### src/rtl/uart_tx_if.sv
// Byte-in / serial-out bundle between system logic and the UART transmitter.
// The master drives bytes and the 8x baud tick; the slave drives the line and status.
interface uart_tx_if;
  logic       bd8_rate;
  logic [7:0] tx_data;
  logic       tx_valid;
  logic       tx_ready;
  logic       tx;
  logic       tx_busy;

  modport master (output bd8_rate, tx_data, tx_valid, input tx_ready, tx, tx_busy);
  modport slave  (input bd8_rate, tx_data, tx_valid, output tx_ready, tx, tx_busy);
endinterface

### src/rtl/uart_tx.sv
// UART transmitter: start, 8 data bits LSB first, optional parity, 1 or 2 stop bits, 8 ticks per bit.
// One byte accepted per frame, only in IDLE; the start bit goes out on the first tick after acceptance.
module uart_tx #(
  parameter string PARITY   = "ODD",
  parameter int    STOP_BIT = 1
) (
  input  logic     clk,
  input  logic     rst,
  uart_tx_if.slave bus
);

  localparam bit PAR_EN   = (PARITY == "ODD") || (PARITY == "EVEN");
  localparam bit PAR_ODD  = (PARITY == "ODD");
  localparam bit TWO_STOP = (STOP_BIT == 2);

  typedef enum logic [2:0] {
    S_IDLE, S_WAIT, S_START, S_DATA, S_PARITY, S_STOP1, S_STOP2
  } state_t;

  state_t     r_state, w_state_nxt;
  logic [2:0] r_tick;
  logic [2:0] r_bit;
  logic [7:0] r_shift, w_shift_nxt;
  logic       r_par;
  logic       r_tx, w_tx_nxt;
  logic       w_accept;
  logic       w_bit_end;

  assign w_accept  = (r_state == S_IDLE) && bus.tx_valid;
  assign w_bit_end = bus.bd8_rate && (r_tick == 3'd7);

  always_ff @(posedge clk or posedge rst) begin
    if (rst) r_state <= S_IDLE;
    else     r_state <= w_state_nxt;
  end

  always_comb begin
    w_state_nxt = r_state;
    case (r_state)
      S_IDLE:   if (w_accept)        w_state_nxt = S_WAIT;
      S_WAIT:   if (bus.bd8_rate)    w_state_nxt = S_START;
      S_START:  if (w_bit_end)       w_state_nxt = S_DATA;
      S_DATA:   if (w_bit_end && (r_bit == 3'd7))
                  w_state_nxt = PAR_EN ? S_PARITY : S_STOP1;
      S_PARITY: if (w_bit_end)       w_state_nxt = S_STOP1;
      S_STOP1:  if (w_bit_end)       w_state_nxt = TWO_STOP ? S_STOP2 : S_IDLE;
      S_STOP2:  if (w_bit_end)       w_state_nxt = S_IDLE;
      default:                       w_state_nxt = S_IDLE;
    endcase
  end

  // Line level is decided from the next state so tx changes on the same edge as the state.
  always_comb begin
    w_shift_nxt = r_shift;
    if (w_accept)
      w_shift_nxt = bus.tx_data;
    else if ((r_state == S_DATA) && w_bit_end)
      w_shift_nxt = {1'b0, r_shift[7:1]};

    w_tx_nxt = 1'b1;
    case (w_state_nxt)
      S_START:  w_tx_nxt = 1'b0;
      S_DATA:   w_tx_nxt = w_shift_nxt[0];
      S_PARITY: w_tx_nxt = r_par;
      default:  w_tx_nxt = 1'b1;
    endcase
  end

  always_ff @(posedge clk or posedge rst) begin
    if (rst) begin
      r_tick  <= 3'd0;
      r_bit   <= 3'd0;
      r_shift <= 8'd0;
      r_par   <= 1'b0;
      r_tx    <= 1'b1;
    end else begin
      r_tx    <= w_tx_nxt;
      r_shift <= w_shift_nxt;
      if (w_accept) begin
        r_par  <= PAR_ODD ? ~^bus.tx_data : ^bus.tx_data;
        r_bit  <= 3'd0;
        r_tick <= 3'd0;
      end
      // The tick that leaves WAIT is T0; the counter restarts there and wraps every 8 ticks.
      if (r_state == S_WAIT) begin
        if (bus.bd8_rate) r_tick <= 3'd0;
      end else if ((r_state != S_IDLE) && bus.bd8_rate) begin
        r_tick <= r_tick + 3'd1;
      end
      if ((r_state == S_DATA) && w_bit_end)
        r_bit <= r_bit + 3'd1;
    end
  end

  assign bus.tx       = r_tx;
  assign bus.tx_ready = (r_state == S_IDLE);
  assign bus.tx_busy  = (r_state != S_IDLE);

endmodule
### src/flat_wrapper.sv
// flat-port wrapper written by rule: the top's interface ports become plain ports
module uart_tx_flat 
#(
  parameter string PARITY   = "   ",
  parameter int    STOP_BIT = 1
)
  (clk, rst, bus_bd8_rate, bus_tx_data, bus_tx_valid, bus_tx_ready, bus_tx, bus_tx_busy);
  uart_tx_if bus_i ();
  input  logic clk;
  input  logic rst;
  input wire logic [$bits(bus_i.bd8_rate)-1:0] bus_bd8_rate;
  input wire logic [$bits(bus_i.tx_data)-1:0] bus_tx_data;
  input wire logic [$bits(bus_i.tx_valid)-1:0] bus_tx_valid;
  output wire logic [$bits(bus_i.tx_ready)-1:0] bus_tx_ready;
  output wire logic [$bits(bus_i.tx)-1:0] bus_tx;
  output wire logic [$bits(bus_i.tx_busy)-1:0] bus_tx_busy;
  assign bus_i.bd8_rate = bus_bd8_rate;
  assign bus_i.tx_data = bus_tx_data;
  assign bus_i.tx_valid = bus_tx_valid;
  assign bus_tx_ready = bus_i.tx_ready;
  assign bus_tx = bus_i.tx;
  assign bus_tx_busy = bus_i.tx_busy;
  uart_tx #(.PARITY(PARITY), .STOP_BIT(STOP_BIT)) u_core (.clk(clk), .rst(rst), .bus(bus_i));
endmodule
### config.mk
export PLATFORM = ihp-sg13g2
export DESIGN_NAME = uart_tx_flat
export DESIGN_NICKNAME = d
export VERILOG_FILES = /design/src/rtl/uart_tx_if.sv /design/src/rtl/uart_tx.sv /design/src/flat_wrapper.sv
export SDC_FILE = /design/constraint.sdc
export NUM_CORES = 1
export LEC_CHECK = 0
export BUFFER_PORTS_ARGS = -buffer_cell sg13g2_buf_2
export CAP_MARGIN = 40
export CORE_MARGIN = 20
export CORE_UTILIZATION = 39
export CTS_CLUSTER_DIAMETER = 100
export DETAILED_ROUTE_END_ITERATION = 6
export SYNTH_ARGS = -nofsm -noshare
export SYNTH_HDL_FRONTEND = slang
export SYNTH_SLANG_ARGS = --single-unit
export TNS_END_PERCENT = 100
### constraint.sdc
create_clock -name clk -period 2 [get_ports clk]
set_input_delay 0.2 -clock clk [delete_from_list [all_inputs] [get_ports clk]]
set_output_delay 0.2 -clock clk [all_outputs]
set_load 0.05 [all_outputs]
### ihp-sg13g2_excerpts/config.mk
# Some lines of ihp-sg13g2/config.mk
# A value set with ?= is a default, which the design's own settings replace.
export DONT_USE_CELLS += \
sg13g2_lgcp_1 \
sg13g2_sighold \
sg13g2_slgcp_1 \
sg13g2_dfrbp_2
export IO_PLACER_V ?= Metal2
export IO_PLACER_H ?= Metal3
export MIN_ROUTING_LAYER    ?= Metal2
export MAX_ROUTING_LAYER    ?= Metal5
### ihp-sg13g2_excerpts/tech.lef
# Some lines of ihp-sg13g2/lef/sg13g2_tech.lef
LAYER Metal1
  TYPE ROUTING ;
  DIRECTION HORIZONTAL ;
  PITCH 0.42 ;
  WIDTH 0.16 ;
END Metal1
LAYER Metal2
  TYPE ROUTING ;
  DIRECTION VERTICAL ;
  PITCH 0.48 ;
  WIDTH 0.20 ;
END Metal2
LAYER Metal3
  TYPE ROUTING ;
  DIRECTION HORIZONTAL ;
  PITCH 0.42 ;
  WIDTH 0.20 ;
END Metal3
LAYER Metal4
  TYPE ROUTING ;
  DIRECTION VERTICAL ;
  PITCH 0.48 ;
  WIDTH 0.20 ;
END Metal4
LAYER Metal5
  TYPE ROUTING ;
  DIRECTION HORIZONTAL ;
  PITCH 0.42 ;
  WIDTH 0.20 ;
END Metal5
# Some lines of ihp-sg13g2/lef/sg13g2_stdcell.lef
SITE CoreSite
  CLASS CORE ;
  SIZE 0.48 BY 3.78 ;
END CoreSite
### ihp-sg13g2_excerpts/setRC.tcl
# Some lines of ihp-sg13g2/setRC.tcl
# kohm/um and pF/um, for estimates until the routed wires are extracted.
set_layer_rc -layer Metal2 -resistance 2.53519E-03 -capacitance 1.69121E-04
set_layer_rc -layer Metal3 -resistance 1.54329E-03 -capacitance 1.82832E-04
set_layer_rc -layer Metal4 -resistance 6.31424E-04 -capacitance 1.66454E-04
set_layer_rc -layer Metal5 -resistance 6.84051E-04 -capacitance 8.57431E-05
set_wire_rc -signal -resistance 2.07259E-03 -capacitance 1.73072E-04
set_wire_rc -clock -resistance 2.48603E-03 -capacitance 1.44812E-04
### ihp-sg13g2_excerpts/cells.lib
/* An excerpt, not the whole library; the values are those that the flow read. Cells: for some kinds
   of gate, the type with the most instances after synthesis. Some cells of the worst setup path
   after synthesis are included. Some of that path's arcs have their delay table, in full.
   Everything else is left out. */
/* ihp-sg13g2/lib/sg13g2_stdcell_typ_1p20V_25C.lib */
library (sg13g2_stdcell_typ_1p20V_25C) {
  delay_model : table_lookup;
  capacitive_load_unit (1,pf);
  leakage_power_unit : "1pW";
  time_unit : "1ns";
  voltage_unit : "1V";
  nom_temperature : 25;
  nom_voltage : 1.2;
  operating_conditions (sg13g2_stdcell_typ_1p20V_25C) {
    process : 1;
    temperature : 25;
    voltage : 1.2;
  }
  lu_table_template (TIMING_DELAY_7x7ds1) {
    variable_1 : input_net_transition;
    variable_2 : total_output_net_capacitance;
  }
  cell (sg13g2_and2_1) {
    area : 9.072;
    pin (X) {
      direction : "output";
      function : "(A*B)";
      timing () {
        related_pin : "B";
        timing_sense : positive_unate;
        timing_type : combinational;
        cell_rise (TIMING_DELAY_7x7ds1) {
          index_1 ("0.0186, 0.0966, 0.174, 0.3294, 0.6408, 1.263, 2.5074");
          index_2 ("0.001, 0.0234, 0.039, 0.0648, 0.108, 0.18, 0.3");
          values ( \
            "0.0708644, 0.139707, 0.183297, 0.254913, 0.374553, 0.573992, 0.906072", \
            "0.101782, 0.171414, 0.21506, 0.286705, 0.406499, 0.60576, 0.938076", \
            "0.12286, 0.19369, 0.237393, 0.309169, 0.428788, 0.628273, 0.960245", \
            "0.153264, 0.226618, 0.270243, 0.341977, 0.461873, 0.661303, 0.993491", \
            "0.194895, 0.275986, 0.319144, 0.390797, 0.510158, 0.709518, 1.04161", \
            "0.249501, 0.343695, 0.388548, 0.460117, 0.57928, 0.778562, 1.11102", \
            "0.321032, 0.436225, 0.485923, 0.559083, 0.679413, 0.879465, 1.2122" \
          );
        }
      }
    }
    pin (A) {
      direction : "input";
      capacitance : 0.00254256;
      rise_capacitance : 0.00254437;
      fall_capacitance : 0.00254074;
    }
    pin (B) {
      direction : "input";
      capacitance : 0.00253612;
      rise_capacitance : 0.0025895;
      fall_capacitance : 0.00248274;
    }
  }
  cell (sg13g2_dfrbpq_1) {
    area : 48.9888;
    cell_leakage_power : 510.516;
    pin (Q) {
      direction : "output";
      function : "IQ";
    }
    pin (CLK) {
      direction : "input";
      capacitance : 0.00276968;
      rise_capacitance : 0.00296935;
      fall_capacitance : 0.00253673;
    }
    pin (D) {
      direction : "input";
      capacitance : 0.00141962;
      rise_capacitance : 0.00140953;
      fall_capacitance : 0.00142972;
    }
    pin (RESET_B) {
      direction : "input";
      capacitance : 0.00508666;
      rise_capacitance : 0.00509659;
      fall_capacitance : 0.00507838;
    }
    ff (IQ,IQN) {
      clear : "RESET_B'";
      clocked_on : "CLK";
      next_state : "D";
    }
  }
  cell (sg13g2_nand2_1) {
    area : 7.2576;
    cell_leakage_power : 81.2456;
    pin (Y) {
      direction : "output";
      function : "!(A*B)";
    }
    pin (A) {
      direction : "input";
      capacitance : 0.00288593;
      rise_capacitance : 0.00292764;
      fall_capacitance : 0.00284422;
    }
    pin (B) {
      direction : "input";
      capacitance : 0.00297812;
      rise_capacitance : 0.00309603;
      fall_capacitance : 0.0028602;
    }
  }
  cell (sg13g2_nor2_1) {
    area : 7.2576;
    pin (Y) {
      direction : "output";
      function : "!(A+B)";
      timing () {
        related_pin : "B";
        timing_sense : negative_unate;
        timing_type : combinational;
        cell_rise (TIMING_DELAY_7x7ds1) {
          index_1 ("0.0186, 0.0966, 0.174, 0.3294, 0.6408, 1.263, 2.5074");
          index_2 ("0.001, 0.0234, 0.039, 0.0648, 0.108, 0.18, 0.3");
          values ( \
            "0.0354437, 0.167884, 0.257977, 0.406183, 0.654438, 1.06774, 1.75696", \
            "0.0583183, 0.203188, 0.293381, 0.442158, 0.690831, 1.10461, 1.79402", \
            "0.0706742, 0.236449, 0.327929, 0.476635, 0.725244, 1.14, 1.82824", \
            "0.0875366, 0.294866, 0.395804, 0.54924, 0.798443, 1.21217, 1.90141", \
            "0.110238, 0.382659, 0.507416, 0.682432, 0.944948, 1.36212, 2.05097", \
            "0.139966, 0.503209, 0.664244, 0.885028, 1.19355, 1.64636, 2.34522", \
            "0.178398, 0.659607, 0.878351, 1.16965, 1.5666, 2.11326, 2.89652" \
          );
        }
      }
    }
    pin (A) {
      direction : "input";
      capacitance : 0.00304068;
      rise_capacitance : 0.00301218;
      fall_capacitance : 0.00306918;
    }
    pin (B) {
      direction : "input";
      capacitance : 0.00291906;
      rise_capacitance : 0.00299277;
      fall_capacitance : 0.00284534;
    }
  }
  cell (sg13g2_o21ai_1) {
    area : 9.072;
    cell_leakage_power : 126.64;
    pin (Y) {
      direction : "output";
      function : "!((A1+A2)*B1)";
    }
    pin (A1) {
      direction : "input";
      capacitance : 0.00337155;
      rise_capacitance : 0.00346418;
      fall_capacitance : 0.00327892;
    }
    pin (A2) {
      direction : "input";
      capacitance : 0.0033406;
      rise_capacitance : 0.00352754;
      fall_capacitance : 0.00315366;
    }
    pin (B1) {
      direction : "input";
      capacitance : 0.00320963;
      rise_capacitance : 0.00329962;
      fall_capacitance : 0.00311964;
    }
  }
}
# Use of the excerpt's cells after synthesis
[synth_cells_by_type]
columns = ["cell_type", "count", "area_um2"]
rows = [
  ["dfrbpq_1", 19, 930.8],
  ["nand2_1", 18, 130.6],
  ["o21ai_1", 10, 90.7],
  ["nor2_1", 5, 36.3],
  ["and2_1", 2, 18.1],
  ["other types (19)", 58, 649.3],
  ["all cells", 112, 1855.8],
]

# Cell delays on the worst setup path before layout
# OpenSTA, ideal clock, no wires.
[synth_launch]
kind = "flip-flop to flip-flop"
launch_clk_at_ns = 0.0000
[synth_path_arcs]
columns = ["cell_type", "arc", "edges", "in_slew_ns", "fanout", "output_load_pF", "arc_delay_ns"]
rows = [
  ["dfrbpq_1", "CLK -> Q", "rise -> fall", 0.0000, 8, 0.0217, 0.1958],
  ["nor2_1", "B -> Y", "fall -> rise", 0.0737, 3, 0.0119, 0.1203],
  ["nand2_2", "B -> Y", "rise -> fall", 0.1217, 3, 0.0588, 0.2066],
  ["inv_1", "A -> Y", "fall -> rise", 0.1855, 3, 0.0557, 0.2650],
  ["and2_1", "B -> X", "rise -> rise", 0.2463, 2, 0.0145, 0.1803],
  ["buf_8", "A -> X", "rise -> rise", 0.0744, 10, 0.0339, 0.0959],
  ["nand2_1", "B -> Y", "rise -> fall", 0.0326, 2, 0.0057, 0.0596],
  ["nand4_1", "D -> Y", "fall -> rise", 0.0456, 1, 0.0032, 0.0524],
  ["a22oi_1", "A2 -> Y", "rise -> fall", 0.0455, 1, 0.0014, 0.0607],
]
[synth_capture]
t_arrival_ns = 1.2366
required_ns = 1.8674
path_slack_ns = 0.6307

==> impl_metrics.env <==
export IMPL_status="complete, no violations"
export IMPL_synth_cell_types=24
export IMPL_crit_chain="nor2_1 > nand2_2 > inv_1 > and2_1 > buf_1 > nand2_1 > nand4_1 > a22oi_1"
export IMPL_wl_mm=3.152
export IMPL_start_kind="flip-flop"
export IMPL_row_count=17
export IMPL_synthTopCellsByArea="dfrbpq_1 50%, nand2_1 7.0%, xnor2_1 6.3%, o21ai_1 4.9%, a22oi_1 4.7%"
export IMPL_cp_slowest_cell="dfrbpq_1"
export IMPL_synth_flop_cell="dfrbpq_1"
export IMPL_pre_cts_slack_ns=0.7138
export IMPL_clk_pin_slew_ns=0.05
export IMPL_clock_sinks=19
export IMPL_whs_ns=0.1966
export IMPL_skew_ns=0.007359
export IMPL_syn_num_nets=124
export IMPL_maxSlewViolCount=0
export IMPL_holdBufCountCts=0
export IMPL_dieArea_um2=11880
export IMPL_comb_power_share_pct=26.3
export IMPL_syn_inst=112
export IMPL_worst_slew_pin_slew_ns=0.2372
export IMPL_rsz0062_at_grt="no"
export IMPL_final_antenna_net_count=0
export IMPL_critPathRequiredTime_ns=2.06
export IMPL_diodes=0
export IMPL_clk_latency_ns=0.19
export IMPL_max_vdd_ir_drop_mv=4.822
export IMPL_cts_resized=0
export IMPL_power_density_nw_per_um2=629.6
export IMPL_path_buf_inv=2
export IMPL_slew_headroom_pct=90.54
export IMPL_seqPwrFrac_pct=63.4
export IMPL_syn2layout_area_growth_pct=9.775
export IMPL_fin_crit_sh_pct=64.99
export IMPL_grt_pass1_vias=874
export IMPL_cts_post_setup_buffers_inserted=0
export IMPL_drv_cap=0
export IMPL_tritoncts="done"
export IMPL_root_buffer="buf_2"
export IMPL_ys_warn_count=1
export IMPL_antenna_found_initial=0
export IMPL_start_util_pct=42.08
export IMPL_slowest_delay_ns=0.24
export IMPL_postLayoutSetupSlackWorst_ns=0.7002
export IMPL_core_area_um2=4411
export IMPL_drt_iter0_drc=58
export IMPL_io_pin_count=15
export IMPL_p_sw_share_pct=28.19
export IMPL_hold_path_class="primary input to flip-flop"
export IMPL_p_int_w=0.0009210
export IMPL_grtUsageTotal_pct=3.870
export IMPL_ys_ff_latch=19
export IMPL_syn_area_per_cell_um2=16.57
export IMPL_worstPathMaxFanout=8
export IMPL_hold_viol=0
export IMPL_vias_per_cell=6.372
export IMPL_layout_nets=150
export IMPL_synth_area_um2=1856
export IMPL_overflow=0
export IMPL_h_tree_depth=2
export IMPL_drive_gt1_share_pct=17.52
export IMPL_critPathTopFamily="simple AND/OR/NAND/NOR gates"
export IMPL_synth_top_area_cell="dfrbpq_1"
export IMPL_ys_seq_area_share_pct=50.15
export IMPL_wl_per_cell_um=23.01
export IMPL_vias=873
export IMPL_dpl_hpwl_mm=2.523
export IMPL_crit_path_end_kind="flip-flop"
export IMPL_period_minus_slack_ns=1.300
export IMPL_power_switching_w=0.0003616
export IMPL_io_buffers=14
export IMPL_grt_pass1_wl_mm=5.083
export IMPL_power_share_clock_pct=10.3
export IMPL_fin_total_pwr_w=0.001283
export IMPL_numCtsBuffers=5
export IMPL_grt_max_degree=9
export IMPL_drc=0
export IMPL_synth_top_area_share_pct=50.15
export IMPL_leakagePower_nw=154.5
export IMPL_drv_fanout=0
export IMPL_finalSetupTns_ns=0
export IMPL_firstDrtPassIters=4
export IMPL_clock_path_buffers=2
export IMPL_worstPathArrival_ns=1.36
export IMPL_fmax_mhz=769.3
export IMPL_gp_congestion=0.5146
export IMPL_critical_path_class="flip-flop to flip-flop"
export IMPL_tapcell_inserted=0
export IMPL_die_w_um=109.0
export IMPL_yosysMostFrequentCell="dfrbpq_1"
export IMPL_synth_top_cells_by_count="19 x dfrbpq_1, 18 x nand2_1, 10 x o21ai_1"
export IMPL_dieHeight_um=109.0
export IMPL_setup_viol=0
## cell usage in the layout, fill, tap and decap left out, types with 2 or more instances in the layout
master    instances
o21ai_1          10
buf_1             7
dfrbpq_1         19
buf_2            19
a21oi_1           6
nand3b_1          2
nand4_1           3
nor2_2            2
a22oi_1           8
xnor2_1           8
nor3_1            2
inv_1             8
and2_1            2
or2_1             2
nor2_1            5
and4_1            2
a21o_1            2
nand2_1          18
nand3_1           6
## path summary, 6_finish.rpt
check / startpoint / end / slack (ns) / cells after the start
setup / recovery: u_core.r_state[1] / u_core.bus.tx / 0.70 / 8
hold / removal: bus_tx_data[7] / u_core.r_shift[7] / 0.20 / 3
setup reg to reg: u_core.r_state[1] / u_core.bus.tx / 0.70 / 8
hold reg to reg: u_core.r_shift[6] / u_core.r_shift[6] / 0.30 / 2
max in group asynchronous: rst / u_core.r_state[0] / 1.25 / 4
min in group asynchronous: rst / u_core.r_tick[0] / 0.32 / 2
## routing by layer
layer   vias to the layer above  GRT usage (%)  routed length, um
Metal1                      456              -                  -
Metal2                      395          8.890               1560
Metal3                       22          6.692               1500
Metal4                        0         0.1609                 91
Metal5                        -              0                  0
## registers in the layout, summed over array words and instances, names as in the netlist
name,count
u_core.r_par,1
u_core.bus.tx,1
u_core.r_tick,3
u_core.r_state,3
u_core.r_bit,3
u_core.r_shift,8
## per-stage QoR
| step | cells | instance area, um2 | utilization [%] |
|---|---|---|---|
| finish | 137 | 2038 | 46.20 |
| global route | 137 | 2038 | 46.20 |
| CTS | 137 | 2038 | 46.20 |
| detailed placement | 131 | 1987 | 45.04 |
| global placement | 131 | 1987 | 45.04 |
| floorplan | 112 | 1856 | - |
## power by group through the flow
stage	registers, W	logic (W)	clock network (W)
floorplan	0.000797	0.000282	0
global placement	0.000821	0.000333	0
detailed placement	0.000820	0.000336	0
CTS	0.000812	0.000338	0.000135
global route	0.000825	0.000376	0.000150
finish	0.000813	0.000337	0.000133
## cell type report
class                      instances  area [um2]
sequential                        19       930.8
multi-input combinational         84       840.1
fill                             274        2373
clock buffer                       5       45.36
inverter                           7       38.10
timing repair buffer              21       177.8
clock inverter                     1       5.443
## worst min-delay path: cells and delay by family
kind | cells | cell delay (ns)
buffers and inverters | 2 | 0.09
AOI/OAI and AO/OA | 1 | 0.06
## logic make-up after synthesis
kind of cell / Yosys count / share of synthesized area [%]
flops: 19 / 50.15
mux: 1 / 0.9777
compound gates: 28 / 15.43
simple gates: 47 / 22.58
xor+xnor: 8 / 6.257
buf+inv: 9 / 4.595
Note: power is estimated with default switching activity, not from simulation.
